## src/rtl/fsm_write_data.sv

```systemverilog
// Write-side sequencer for the shared game-state BRAM: snapshots game-logic outputs
// on request and writes changed fields to port A, one slot per cycle, fixed 8-cycle pass.
module fsm_write_data #(
  parameter logic [15:0] game_state_address     = 16'h800F,
  parameter logic [15:0] ball_x_address         = 16'h8008,
  parameter logic [15:0] ball_y_address         = 16'h8009,
  parameter logic [15:0] paddle1_y_address      = 16'h8002,
  parameter logic [15:0] paddle2_y_address      = 16'h8004,
  parameter logic [15:0] player_1_score_address = 16'h800D,
  parameter logic [15:0] player_2_score_address = 16'h800E,
  parameter bit          FORCE_ALL              = 1'b0
) (
  input  logic        clk,
  input  logic        reset,
  input  logic        update_req,
  input  logic [1:0]  game_state,
  input  logic [9:0]  ball_x,
  input  logic [9:0]  ball_y,
  input  logic [9:0]  paddle1_y,
  input  logic [9:0]  paddle2_y,
  input  logic [6:0]  player_1_score,
  input  logic [6:0]  player_2_score,
  output logic [15:0] addr_a,
  output logic [15:0] data_a,
  output logic        wren_a,
  output logic        busy,
  output logic        done,
  output logic        req_dropped
);

  localparam int NSLOT = 7;

  typedef enum logic {IDLE, WRITE} state_t;

  state_t      state, state_nxt;
  logic [2:0]  idx, idx_nxt;
  logic [15:0] snap   [NSLOT];
  logic [15:0] shadow [NSLOT];
  logic        first_pass;
  logic        accept;
  logic        last;
  logic        dirty;
  logic [15:0] slot_data;
  logic [15:0] slot_shadow;

  function automatic logic [15:0] slot_address(input logic [2:0] i);
    logic [15:0] a;
    case (i)
      3'd0:    a = game_state_address;
      3'd1:    a = ball_x_address;
      3'd2:    a = ball_y_address;
      3'd3:    a = paddle1_y_address;
      3'd4:    a = paddle2_y_address;
      3'd5:    a = player_1_score_address;
      3'd6:    a = player_2_score_address;
      default: a = 16'h0000;
    endcase
    return a;
  endfunction

  assign accept = (state == IDLE) && update_req;

  // idx 7 is the closing cycle of a pass: nothing written, done pulsed
  always_comb begin
    slot_data   = '0;
    slot_shadow = '0;
    for (int i = 0; i < NSLOT; i++) begin
      if (idx == 3'(i)) begin
        slot_data   = snap[i];
        slot_shadow = shadow[i];
      end
    end
    last  = (idx == 3'd7);
    dirty = (slot_data != slot_shadow) || first_pass || FORCE_ALL;
  end

  always_comb begin
    state_nxt = state;
    idx_nxt   = idx;
    case (state)
      IDLE: begin
        if (update_req) begin
          state_nxt = WRITE;
          idx_nxt   = 3'd0;
        end
      end
      WRITE: begin
        if (last) begin
          state_nxt = IDLE;
          idx_nxt   = 3'd0;
        end else begin
          idx_nxt = idx + 3'd1;
        end
      end
      default: begin
        state_nxt = IDLE;
        idx_nxt   = 3'd0;
      end
    endcase
  end

  always_ff @(posedge clk or negedge reset) begin
    if (!reset) begin
      state <= IDLE;
      idx   <= 3'd0;
    end else begin
      state <= state_nxt;
      idx   <= idx_nxt;
    end
  end

  // Snapshot is pure data: only meaningful after an accept, so no reset needed
  always_ff @(posedge clk) begin
    if (accept) begin
      snap[0] <= 16'(game_state);
      snap[1] <= 16'(ball_x);
      snap[2] <= 16'(ball_y);
      snap[3] <= 16'(paddle1_y);
      snap[4] <= 16'(paddle2_y);
      snap[5] <= 16'(player_1_score);
      snap[6] <= 16'(player_2_score);
    end
  end

  always_ff @(posedge clk or negedge reset) begin
    if (!reset) begin
      for (int i = 0; i < NSLOT; i++) shadow[i] <= '0;
    end else if ((state == WRITE) && !last && dirty) begin
      for (int i = 0; i < NSLOT; i++) begin
        if (idx == 3'(i)) shadow[i] <= slot_data;
      end
    end
  end

  always_ff @(posedge clk or negedge reset) begin
    if (!reset) begin
      addr_a      <= '0;
      data_a      <= '0;
      wren_a      <= 1'b0;
      busy        <= 1'b0;
      done        <= 1'b0;
      req_dropped <= 1'b0;
      first_pass  <= 1'b1;
    end else begin
      addr_a <= '0;
      data_a <= '0;
      wren_a <= 1'b0;
      done   <= 1'b0;
      if (accept) busy <= 1'b1;
      if (state == WRITE) begin
        if (last) begin
          busy       <= 1'b0;
          done       <= 1'b1;
          first_pass <= 1'b0;
        end else begin
          // clean slots still present address/data so the bus stays traceable
          addr_a <= slot_address(idx);
          data_a <= slot_data;
          wren_a <= dirty;
        end
      end
      if ((state != IDLE) && update_req) req_dropped <= 1'b1;
    end
  end

endmodule

```

## config.mk

```make
export PLATFORM = ihp-sg13g2
export DESIGN_NAME = fsm_write_data
export DESIGN_NICKNAME = d
export VERILOG_FILES = /design/src/rtl/fsm_write_data.sv
export SDC_FILE = /design/constraint.sdc
export NUM_CORES = 1
export LEC_CHECK = 0
export BUFFER_PORTS_ARGS = -buffer_cell sg13g2_buf_2
export CELL_PAD_IN_SITES_DETAIL_PLACEMENT = 0
export CELL_PAD_IN_SITES_GLOBAL_PLACEMENT = 1
export CORE_ASPECT_RATIO = 2
export CORE_MARGIN = 20
export CORE_UTILIZATION = 40
export DETAILED_ROUTE_END_ITERATION = 12
export PLACE_DENSITY = 0.72
export SYNTH_ARGS = -nofsm -noshare
export SYNTH_HDL_FRONTEND = slang
export SYNTH_SLANG_ARGS = --single-unit
```

## constraint.sdc

```tcl
create_clock -name clk -period 1.95 [get_ports clk]
set_input_delay 0.195 -clock clk [delete_from_list [all_inputs] [get_ports clk]]
set_output_delay 0.195 -clock clk [all_outputs]
set_load 0.01 [all_outputs]
```

## ihp-sg13g2_excerpts/config.mk

```make
# Some lines of ihp-sg13g2/config.mk
# The design's config.mk overrides what is set with ?=.
export DONT_USE_CELLS += \
sg13g2_lgcp_1 \
sg13g2_sighold \
sg13g2_slgcp_1 \
sg13g2_dfrbp_2
export IO_PLACER_V ?= Metal2
export IO_PLACER_H ?= Metal3
export MIN_ROUTING_LAYER    ?= Metal2
export MAX_ROUTING_LAYER    ?= Metal5
```

## ihp-sg13g2_excerpts/tech.lef

```lef
# Some lines of ihp-sg13g2/lef/sg13g2_tech.lef
LAYER Metal2
  TYPE ROUTING ;
  DIRECTION VERTICAL ;
  PITCH 0.48 ;
  WIDTH 0.20 ;
END Metal2
LAYER Metal3
  TYPE ROUTING ;
  DIRECTION HORIZONTAL ;
  PITCH 0.42 ;
  WIDTH 0.20 ;
END Metal3
LAYER Metal4
  TYPE ROUTING ;
  DIRECTION VERTICAL ;
  PITCH 0.48 ;
  WIDTH 0.20 ;
END Metal4
LAYER Metal5
  TYPE ROUTING ;
  DIRECTION HORIZONTAL ;
  PITCH 0.42 ;
  WIDTH 0.20 ;
END Metal5
# Some lines of ihp-sg13g2/lef/sg13g2_stdcell.lef
SITE CoreSite
  CLASS CORE ;
  SIZE 0.48 BY 3.78 ;
END CoreSite
```

## ihp-sg13g2_excerpts/setRC.tcl

```tcl
# Some lines of ihp-sg13g2/setRC.tcl
# Resistance in kohm and capacitance in pF, per um of wire. Final timing uses extracted values instead.
set_layer_rc -layer Metal2 -resistance 2.53519E-03 -capacitance 1.69121E-04
set_layer_rc -layer Metal3 -resistance 1.54329E-03 -capacitance 1.82832E-04
set_layer_rc -layer Metal4 -resistance 6.31424E-04 -capacitance 1.66454E-04
set_layer_rc -layer Metal5 -resistance 6.84051E-04 -capacitance 8.57431E-05
set_wire_rc -signal -resistance 2.07259E-03 -capacitance 1.73072E-04
set_wire_rc -clock -resistance 2.48603E-03 -capacitance 1.44812E-04
```

## ihp-sg13g2_excerpts/cells.lib

```liberty
/* An excerpt, not the whole library; the values are those that the flow read. Cells: for some kinds
   of gate, the type with the most total area after synthesis of run 1. It also covers part of the
   worst setup path after layout of run 1. Delay tables are given for some arcs of that path, cut to
   the rows and columns near its slews and loads. Further tables are examples, with their first few
   index points only. Other cells, attributes and tables are omitted. */
/* ihp-sg13g2/lib/sg13g2_stdcell_typ_1p20V_25C.lib */
library (sg13g2_stdcell_typ_1p20V_25C) {
  delay_model : table_lookup;
  capacitive_load_unit (1,pf);
  leakage_power_unit : "1pW";
  time_unit : "1ns";
  voltage_unit : "1V";
  nom_temperature : 25;
  nom_voltage : 1.2;
  operating_conditions (sg13g2_stdcell_typ_1p20V_25C) {
    process : 1;
    temperature : 25;
    voltage : 1.2;
  }
  power_lut_template (POWER_7x7ds1) {
    variable_1 : input_transition_time;
    variable_2 : total_output_net_capacitance;
  }
  lu_table_template (TIMING_DELAY_7x7ds1) {
    variable_1 : input_net_transition;
    variable_2 : total_output_net_capacitance;
  }
  power_lut_template (passive_POWER_7x1ds1) {
    variable_1 : input_transition_time;
  }
  cell (sg13g2_a21oi_1) {
    area : 9.072;
    pin (Y) {
      direction : "output";
      function : "!((A1*A2)+B1)";
      max_capacitance : 0.3;
      timing () {
        related_pin : "A2";
        timing_sense : negative_unate;
        timing_type : combinational;
        cell_fall (TIMING_DELAY_7x7ds1) {
          index_1 ("0.0186, 0.0966");
          index_2 ("0.001, 0.0234");
          values ( \
            "0.0437264, 0.138243", \
            "0.0725252, 0.175583" \
          );
        }
      }
    }
    pin (A1) {
      direction : "input";
      capacitance : 0.00301392;
    }
    pin (A2) {
      direction : "input";
      capacitance : 0.00304949;
    }
    pin (B1) {
      direction : "input";
      capacitance : 0.00287829;
    }
  }
  cell (sg13g2_buf_1) {
    area : 7.2576;
    cell_leakage_power : 110.317;
    pin (X) {
      direction : "output";
      function : "A";
      max_capacitance : 0.3;
    }
    pin (A) {
      direction : "input";
      capacitance : 0.00226339;
    }
  }
  cell (sg13g2_buf_8) {
    area : 23.5872;
    pin (X) {
      direction : "output";
      function : "A";
      max_capacitance : 2.4;
      timing () {
        related_pin : "A";
        timing_sense : positive_unate;
        timing_type : combinational;
        cell_fall (TIMING_DELAY_7x7ds1) {
          index_1 ("0.0186, 0.0966, 0.174");
          index_2 ("0.001, 0.1872");
          values ( \
            "0.0630408, 0.128584", \
            "0.100198, 0.166951", \
            "0.124937, 0.193854" \
          );
        }
      }
    }
    pin (A) {
      direction : "input";
      capacitance : 0.00856578;
    }
  }
  cell (sg13g2_dfrbpq_1) {
    area : 48.9888;
    cell_leakage_power : 510.516;
    pin (Q) {
      direction : "output";
      function : "IQ";
      max_capacitance : 0.3;
    }
    pin (CLK) {
      direction : "input";
      capacitance : 0.00276968;
      internal_power () {
        rise_power (passive_POWER_7x1ds1) {
          index_1 ("0.0186, 0.0966");
          values ( \
            "0.0110468, 0.0106605" \
          );
        }
      }
    }
    pin (D) {
      direction : "input";
      capacitance : 0.00141962;
    }
    pin (RESET_B) {
      direction : "input";
      capacitance : 0.00508666;
    }
    ff (IQ,IQN) {
      clear : "RESET_B'";
      clocked_on : "CLK";
      next_state : "D";
    }
  }
  cell (sg13g2_dfrbpq_2) {
    area : 50.8032;
    pin (Q) {
      direction : "output";
      function : "IQ";
      max_capacitance : 0.6;
      timing () {
        related_pin : "CLK";
        timing_sense : non_unate;
        timing_type : rising_edge;
        cell_rise (TIMING_DELAY_7x7ds1) {
          index_1 ("0.0186, 0.0966");
          index_2 ("0.001, 0.0468");
          values ( \
            "0.167479, 0.239245", \
            "0.205028, 0.276785" \
          );
        }
      }
    }
    pin (CLK) {
      direction : "input";
      capacitance : 0.00277906;
    }
    pin (D) {
      direction : "input";
      capacitance : 0.00142328;
    }
    pin (RESET_B) {
      direction : "input";
      capacitance : 0.00513072;
    }
    ff (IQ,IQN) {
      clear : "RESET_B'";
      clocked_on : "CLK";
      next_state : "D";
    }
  }
  cell (sg13g2_mux2_1) {
    area : 18.144;
    cell_leakage_power : 246.339;
    pin (X) {
      direction : "output";
      function : "(!S*A0)+(S*A1)";
      max_capacitance : 0.3;
      internal_power () {
        related_pin : "S";
        rise_power (POWER_7x7ds1) {
          index_1 ("0.0186, 0.0966, 0.174");
          index_2 ("0.001, 0.0234");
          values ( \
            "0.00907677, 0.00945737", \
            "0.00898543, 0.00934673", \
            "0.00895423, 0.00924473" \
          );
        }
      }
    }
    pin (A0) {
      direction : "input";
      capacitance : 0.00278055;
    }
    pin (A1) {
      direction : "input";
      capacitance : 0.00288461;
    }
    pin (S) {
      direction : "input";
      capacitance : 0.00505031;
    }
  }
  cell (sg13g2_nand3b_1) {
    area : 12.7008;
    pin (Y) {
      direction : "output";
      function : "!(!A_N*B*C)";
      max_capacitance : 0.3;
      timing () {
        related_pin : "A_N";
        timing_sense : positive_unate;
        timing_type : combinational;
        cell_rise (TIMING_DELAY_7x7ds1) {
          index_1 ("0.0186, 0.0966, 0.174");
          index_2 ("0.001, 0.0234");
          values ( \
            "0.0549079, 0.1195", \
            "0.088347, 0.153572", \
            "0.109583, 0.17525" \
          );
        }
      }
    }
    pin (A_N) {
      direction : "input";
      capacitance : 0.00222256;
    }
    pin (B) {
      direction : "input";
      capacitance : 0.00297309;
    }
    pin (C) {
      direction : "input";
      capacitance : 0.00298984;
    }
  }
  cell (sg13g2_nor4_2) {
    area : 21.7728;
    pin (Y) {
      direction : "output";
      function : "!(A+B+C+D)";
      max_capacitance : 0.6;
      timing () {
        related_pin : "B";
        timing_sense : negative_unate;
        timing_type : combinational;
        cell_rise (TIMING_DELAY_7x7ds1) {
          index_1 ("0.0186, 0.0966");
          index_2 ("0.001, 0.0468, 0.078");
          values ( \
            "0.106402, 0.381209, 0.565723", \
            "0.131772, 0.407908, 0.592791" \
          );
        }
      }
    }
    pin (A) {
      direction : "input";
      capacitance : 0.00575888;
    }
    pin (B) {
      direction : "input";
      capacitance : 0.00571716;
    }
    pin (C) {
      direction : "input";
      capacitance : 0.00567206;
    }
    pin (D) {
      direction : "input";
      capacitance : 0.00553397;
    }
  }
  cell (sg13g2_o21ai_1) {
    area : 9.072;
    pin (Y) {
      direction : "output";
      function : "!((A1+A2)*B1)";
      max_capacitance : 0.3;
      timing () {
        related_pin : "A2";
        timing_sense : negative_unate;
        timing_type : combinational;
        cell_fall (TIMING_DELAY_7x7ds1) {
          index_1 ("0.0186, 0.0966, 0.174");
          index_2 ("0.001, 0.0234");
          values ( \
            "0.0393224, 0.133673", \
            "0.0625656, 0.168741", \
            "0.0752713, 0.197652" \
          );
        }
      }
    }
    pin (A1) {
      direction : "input";
      capacitance : 0.00337155;
    }
    pin (A2) {
      direction : "input";
      capacitance : 0.0033406;
    }
    pin (B1) {
      direction : "input";
      capacitance : 0.00320963;
    }
  }
  cell (sg13g2_xnor2_1) {
    area : 14.5152;
    pin (Y) {
      direction : "output";
      function : "!(A^B)";
      max_capacitance : 0.3;
      timing () {
        related_pin : "B";
        timing_sense : non_unate;
        timing_type : combinational;
        cell_rise (TIMING_DELAY_7x7ds1) {
          index_1 ("0.0186, 0.0966, 0.174");
          index_2 ("0.001, 0.0234");
          values ( \
            "0.04714, 0.18021", \
            "0.0754391, 0.216223", \
            "0.0931871, 0.250497" \
          );
        }
      }
    }
    pin (A) {
      direction : "input";
      capacitance : 0.00562179;
    }
    pin (B) {
      direction : "input";
      capacitance : 0.00508831;
    }
  }
}
```

# Cells and area after synthesis of run 1, for the excerpt's cell types
# synth_cell_usage
cell_type,count,total_area_um2
dfrbpq_1,150,7348.3
mux2_1,145,2630.9
buf_1,35,254.0
a21oi_1,21,190.5
o21ai_1,18,163.3
nand3b_1,8,101.6
xnor2_1,7,101.6
buf_8,4,94.3
nor4_2,1,21.8
types not in the excerpt (25),187,1839.0
all cells,576,12745.3

# Worst setup path after layout of run 1, arc by arc
# With extracted wires. A load is pins plus wire; the timer also models wire resistance, so a delay can differ from the table's value at that load.
# layout_launch
path_type,reg2reg
launch_clock_arrival_ns,0.3672
# layout_arcs
cell_type,pins,edge_in_out,wire_delay_in_ns,in_slew_ns,output_load_pF,cell_delay_ns
dfrbpq_2,CLK->Q,rise->rise,0.0000,0.0262,0.0289,0.2145
buf_8,A->X,rise->rise,0.0008,0.0698,0.0273,0.0910
buf_2,A->X,rise->rise,0.0003,0.0286,0.0434,0.1252
buf_2,A->X,rise->rise,0.0014,0.0972,0.0262,0.1327
nand3b_1,A_N->Y,rise->rise,0.0003,0.0644,0.0046,0.0850
a21oi_1,A2->Y,rise->fall,0.0000,0.0463,0.0176,0.1259
a221oi_1,C1->Y,fall->rise,0.0003,0.1182,0.0060,0.1338
xnor2_1,B->Y,rise->rise,0.0000,0.1444,0.0140,0.1741
o21ai_1,A2->Y,rise->fall,0.0003,0.1538,0.0071,0.1039
nor4_2,B->Y,fall->rise,0.0001,0.0648,0.0098,0.1744
buf_8,A->X,rise->rise,0.0001,0.1430,0.0543,0.1297
a21oi_2,A2->Y,rise->fall,0.0007,0.0435,0.0233,0.0983
buf_8,A->X,fall->fall,0.0003,0.0857,0.0452,0.1103
mux2_1,S->X,fall->rise,0.0014,0.0334,0.0056,0.1359
# layout_capture
arrival_ns,2.2081
required_ns,2.1968
path_slack_ns,-0.0112

==> flow_summary_export.csv, run 1 <==
group,metric,value,unit
synthesis,synthXorXnorAreaFrac,0.0114,
place,numPortBuffers,77,
global_routing,grt_pass1_wl,40200,um
worst_setup_path,r2r_slack,-0.01,ns
synthesis,ys.flop_type,"dfrbpq_1",
clocking,clock-sinks,150,
worst_setup_path,reg2reg_to,"shadow[87]$_DFFE_PN0P_",
worst_setup_path,crit_required,2.20,ns
sta,period_share,1.01,
synthesis,synth_cell_types,34,
worst_setup_path,reg2reg_depth,13,
drt,num_vias,5187,
clocking,cts_max_level,5,
sta,final-max-slew-violation-count,0,
sta,drv_fanout,1,
global_routing,grt_max_degree,17,
sta,final-hold-violation-count,0,
sta,max_freq,510,MHz
run_status,failed_checks,"fanout limit, setup timing",
drt,via_per_inst,5.80,
pwr,p_per_area,879,nW/um^2
synthesis,synth_common_cells,"dfrbpq_1 (150), mux2_1 (145), buf_1 (35)",
synthesis,ys_ff_latch,150,
synthesis,synth.avg_cell_area,22.1,um^2
floorplanning,row_count,66,
synthesis,syn_inst,576,
floorplanning,boundaryPins,95,
place,placed_area,14400,um^2
synthesis,synth-compound-area-share,0.0654,
synthesis,yosysMostFrequentCell,"dfrbpq_1",
sta,finClkSkew,0.00545,ns
drt,drtAntennaViolNets,0,
flow_run,drv_cap,0,
floorplanning,start_util,0.406,
worst_hold_path,hp-class,"in2reg",
synthesis,synth_comb_area_leader,"multiplexers",
global_routing,overflow,0,
clocking,numCtsBuffers,49,
worst_hold_path,min_from,"paddle2_y[9]",
cells_and_area,finalNetCount,946,
sta,max_slew_margin,0.846,
sta,max_slew.worst_pin.slew,0.386,ns
drt,first_pass_iters,4,
drt,routedWlPerCell,29.5,um
floorplanning,die_area,48600,um^2
sta,rsz0062_at_grt,"true",
floorplanning,taps,0,
global_routing,grt_pass1_vias,5661,
worst_setup_path,worst-setup-path-type,"reg2reg",
floorplanning,die_w,166,um
place,dp_hpwl,20100,um
synthesis,yosys.area.top_type_share,0.577,
synthesis,syn_area,12700,um^2
cells_and_area,area_growth,35.5,%
sta,period_minus_slack,1.96,ns
sta,setup_tns,-0.0220,ns
clocking,insertion_delay,0.37,ns
synthesis,yosysWarnings,1,
worst_setup_path,crit_path_start_kind,"flip-flop",
drt,routed_wl,26400,um
floorplanning,core,31400,um^2
cells_and_area,drive_above_1_share,0.226,
clocking,ctsLongestPathBuffers,3,
run_status,outcome,"finished with violations",
clocking,cts_root_buf,"buf_8",
cells_and_area,stdcell_area,17300,um^2
pwr,power,0.0152,W
floorplanning,die_h,292,um
drt,drcViolationCount,0,
cells_and_area,final_util,0.551,
sta,finalSetupViolCount,3,
clocking,cts_tree,"built",
synthesis,synth.area.mux_share,0.209,
global_routing,antenna_found_initial,0,
synthesis,ys_seq_area_frac,0.577,
worst_setup_path,critPathCaptureType,"flip-flop",
worst_setup_path,r2r-start,"idx[2]$_DFFE_PN0P_",
drt,drt_iter0_drc,255,
worst_setup_path,worstPathArrival,2.21,ns
cells_and_area,antenna_cells,0,
sta,fin_ws,-0.0112,ns
place,place_congestion,0.519,
synthesis,yosys.area.top_type,"dfrbpq_1",
synthesis,yosys.area_share.simple,0.0834,
worst_hold_path,hold_depth,2,
global_routing,grtUsageTotal,0.0745,
worst_hold_path,worstHoldEndpoint,"snap[4][9]$_DFFE_PP_",
place,dp_slack,-0.144,ns
pwr,p_leak,1040,nW
pwr,vdd_ir_drop_max,10.5,mV
clocking,clkTransAtPathRegs,0.03,ns
worst_setup_path,cp_max_fo,8,
synthesis,synthTopCellsByArea,"dfrbpq_1 (58%), mux2_1 (21%), buf_1 (2.0%)",
-- where the power goes --
part	internal, W	switching, W
clock network	0.00245	0.00108
logic	0.00283	0.00234
registers	0.00603	0.000465
-- metal layers --
metal,wire length [um],GRT usage
Metal2,14500,0.202
Metal3,10400,0.101
Metal4,1530,0.00812
Metal5,0,0
-- layout make-up --
class	instances	area, um^2
tie cells	73	530
fillers	1605	14100
clock inverters	10	54.4
flip-flops and latches	150	7350
clock buffers	49	1500
inverters	11	63.5
multi-input cells	350	4790
repair buffers	252	2980
-- cell usage in the layout, fill, tap and decap left out, drive strengths merged, types with 2 or more instances in the layout --
cell,Yosys,routed
buf,63,252
dfrbpq,150,150
mux2,145,145
tiehi,1,56
dlygate4sd3,0,49
nor2b,27,27
a21oi,23,23
a22oi,22,22
nand2,22,22
inv,11,21
o21ai,18,18
and2,18,18
tielo,1,17
nand3,14,14
a221oi,12,12
nor2,10,10
nand3b,8,8
xnor2,7,7
nand2b,6,6
nand4,4,4
a21o,3,3
xor2,3,3
or2,2,2
nor3,2,2
nor4,2,2
-- registers in the layout, indices dropped and copies added (netlist names) --
signal       cells
busy             1
idx              3
shadow          70
first_pass       1
addr_a           5
snap            56
done             1
data_a          10
state            1
req_dropped      1
wren_a           1
-- per-stage QoR --
stage	std cells	hold WS [ns]
floorplan	647	0.255
global placement	771	0.266
detailed placement	771	0.268
CTS	889	0.000660
global route	895	0.000805
finish	895	0.0198
-- logic make-up after synthesis --
logic type                after synthesis
AOI/OAI and AO/OA                      78
xor gates and xnor gates               10
buffers and inverters                  74
DFF                                   150
muxes                                 146
other                                   2
and+or+nand+nor                       116
-- worst max path at each step --
stage          slack, ns                      to                from  cells after the start
2_1_floorplan       0.24  shadow[34]$_DFFE_PN0P_  idx[2]$_DFFE_PN0P_                     11
3_3_place_gp       -0.15  shadow[84]$_DFFE_PN0P_  idx[2]$_DFFE_PN0P_                     14
3_5_place_dp       -0.14  shadow[24]$_DFFE_PN0P_  idx[1]$_DFFE_PN0P_                     13
4_1_cts            -0.01  shadow[80]$_DFFE_PN0P_  idx[2]$_DFFE_PN0P_                     14
5_1_grt            -0.17  shadow[80]$_DFFE_PN0P_  idx[2]$_DFFE_PN0P_                     14
6_report           -0.01  shadow[87]$_DFFE_PN0P_  idx[2]$_DFFE_PN0P_                     13
-- critical path, stage by stage (launching register included) --
cell and delay [ns]:
dfrbpq_2 0.21, buf_8 0.09, buf_2 0.13, buf_2 0.13, nand3b_1 0.09, a21oi_1 0.13
a221oi_1 0.13, xnor2_1 0.17, o21ai_1 0.10, nor4_2 0.17, buf_8 0.13, a21oi_2 0.10
buf_8 0.11, mux2_1 0.14
-- repair_timing --
action                                  4_1_cts  5_1_grt
endpoints found under the setup margin       70       71
endpoints found under the hold margin        42        7
resized for setup                            36       19
hold buffers                                 42        7
pin swaps                                    13        4
setup buffers                                18        3
(Power assumes the default switching activity.)
==> run 2: changes to the inputs <==
CORE_UTILIZATION = 48   (was 40)
PLACE_DENSITY = 0.84   (was 0.72)
==> flow_summary_export.csv, run 2 (same netlist as run 1, synthesis figures left out) <==
group,metric,value,unit
floorplanning,die_h,270,um
place,dp_hpwl,19000,um
cells_and_area,final_cell_mix,"dfrbpq_1 (147), mux2_1 (145), buf_2 (92), buf_1 (65), tiehi (56)",
sta,drv_fanout,1,
sta,final-hold-violation-count,0,
worst_setup_path,critPathCaptureType,"flip-flop",
clocking,clock-sinks,150,
sta,rsz0062_at_grt,"true",
sta,max_slew_margin,0.854,
drt,routed_wl,25300,um
sta,max_freq,516,MHz
cells_and_area,top_register,"shadow",
cells_and_area,area_growth,28.0,%
clocking,cts_root_buf,"buf_8",
worst_hold_path,hold_depth,2,
clocking,cts_tree,"built",
sta,fin_ws,0.0113,ns
place,place_congestion,0.544,
floorplanning,die_w,155,um
run_status,failed_checks,"fanout limit",
floorplanning,core,26000,um^2
global_routing,grt_pass1_vias,5480,
pwr,vdd_ir_drop_max,10.3,mV
floorplanning,taps,0,
clocking,ctsLongestPathBuffers,3,
worst_setup_path,reg2reg_to,"shadow[89]$_DFFE_PN0P_",
cells_and_area,top_regs,"shadow x70, snap x56, data_a x10",
worst_setup_path,r2r-start,"idx[1]$_DFFE_PN0P_",
worst_hold_path,hp-class,"in2reg",
worst_setup_path,r2r_slack,0.01,ns
cells_and_area,finalNetCount,893,
place,dp_slack,-0.157,ns
worst_setup_path,cp_max_fo,8,
floorplanning,row_count,60,
sta,max_slew.worst_pin.slew,0.366,ns
place,dp.cells,761,
worst_setup_path,crit_path_start_kind,"flip-flop",
global_routing,overflow,0,
floorplanning,die_area,42000,um^2
global_routing,grtUsageTotal,0.0825,
clocking,clkTransAtPathRegs,0.02,ns
clocking,numCtsBuffers,49,
pwr,p_leak,740,nW
worst_setup_path,worst-setup-path-type,"reg2reg",
floorplanning,start_util,0.490,
drt,via_per_inst,6.08,
cells_and_area,largest_register_ffs,70,
worst_hold_path,min_from,"paddle1_y[3]",
cells_and_area,antenna_cells,0,
worst_setup_path,worstPathArrival,2.18,ns
cells_and_area,fin_cells,842,
run_status,outcome,"finished with violations",
global_routing,antenna_found_initial,0,
place,numPortBuffers,77,
flow_run,drv_cap,0,
drt,num_vias,5121,
clocking,insertion_delay,0.37,ns
drt,routedWlPerCell,30.0,um
drt,drcViolationCount,0,
worst_hold_path,worstHoldEndpoint,"snap[3][3]$_DFFE_PP_",
sta,final-max-slew-violation-count,0,
clocking,cts_max_level,5,
drt,first_pass_iters,4,
drt,drtAntennaViolNets,0,
worst_setup_path,crit_required,2.19,ns
sta,setup_tns,0,ns
sta,finClkSkew,0.00946,ns
sta,finalSetupViolCount,0,
floorplanning,boundaryPins,95,
global_routing,grt_pass1_wl,38300,um
cells_and_area,layout_commonest_cell,"dfrbpq_1",
drt,drt_iter0_drc,310,
global_routing,grt_max_degree,17,
cells_and_area,drive_above_1_share,0.221,
worst_setup_path,reg2reg_depth,12,
sta,period_share,0.994,
pwr,p_per_area,906,nW/um^2
sta,period_minus_slack,1.94,ns
==> run 2: final cells by class <==
cell class	instances	area, um^2
Fill cell	1239	9700
Timing Repair Buffer	199	2060
Sequential cell	150	7350
Inverter	11	61.7
Multi-Input combinational cell	350	4750
Clock inverter	10	54.4
Tie cell	73	530
Clock buffer	49	1500
==> run 2: report_power, final <==
group	total, W	switching [W]	internal, W
registers	0.00651	0.000477	0.00603
logic	0.00475	0.00225	0.00250
clock network	0.00352	0.00107	0.00244
total	0.0148	0.00380	0.0110
==> run 2: worst max path at each step <==
stage                             startpoint                endpoint  slack, ns  cells after the start
after floorplan           idx[2]$_DFFE_PN0P_  shadow[34]$_DFFE_PN0P_       0.24                     11
after global placement    idx[2]$_DFFE_PN0P_   shadow[6]$_DFFE_PN0P_      -0.12                     11
after detailed placement  idx[2]$_DFFE_PN0P_   shadow[6]$_DFFE_PN0P_      -0.16                     11
after CTS                 idx[1]$_DFFE_PN0P_  shadow[33]$_DFFE_PN0P_     -0.009                     12
after global routing      idx[1]$_DFFE_PN0P_  shadow[98]$_DFFE_PN0P_      -0.05                     13
final                     idx[1]$_DFFE_PN0P_  shadow[89]$_DFFE_PN0P_       0.01                     12
==> run 2: metrics by stage <==
step                total power (W)   util  hold slack (ns)  area (um^2)
CTS                          0.0146  0.610         0.000800        15900
global route                 0.0154  0.627         0.000304        16300
finish                       0.0148  0.627           0.0180        16300
detailed placement           0.0110  0.548            0.267        14300
global placement             0.0109  0.548            0.265        14300
floorplan                   0.00954      -            0.255        13300
==> run 2: worst max-delay path: stages (launching register included) <==
cell      delay (ns)
dfrbpq_2        0.20
buf_8           0.09
buf_8           0.09
mux2_1          0.16
mux2_1          0.12
a221oi_1        0.18
xor2_1          0.20
nand3_1         0.17
nor3_2          0.15
buf_8           0.12
a21oi_2         0.07
buf_2           0.12
mux2_1          0.16
==> run 2: what timing repair did <==
| item | in CTS | in global routing |
|---|---|---|
| endpoints found under the setup margin | 70 | 70 |
| hold buffers | 0 | 15 |
| gates resized for setup | 14 | 28 |
| setup buffers | 1 | 6 |
| pin swaps | 3 | 18 |
| endpoints found under the hold margin | 0 | 15 |
==> run 2: routing by layer <==
layer	routed length (um)	GRT usage	share of wire
Metal5	0	0	0
Metal4	1200	0.00185	0.047
Metal2	13900	0.222	0.55
Metal3	10200	0.118	0.40
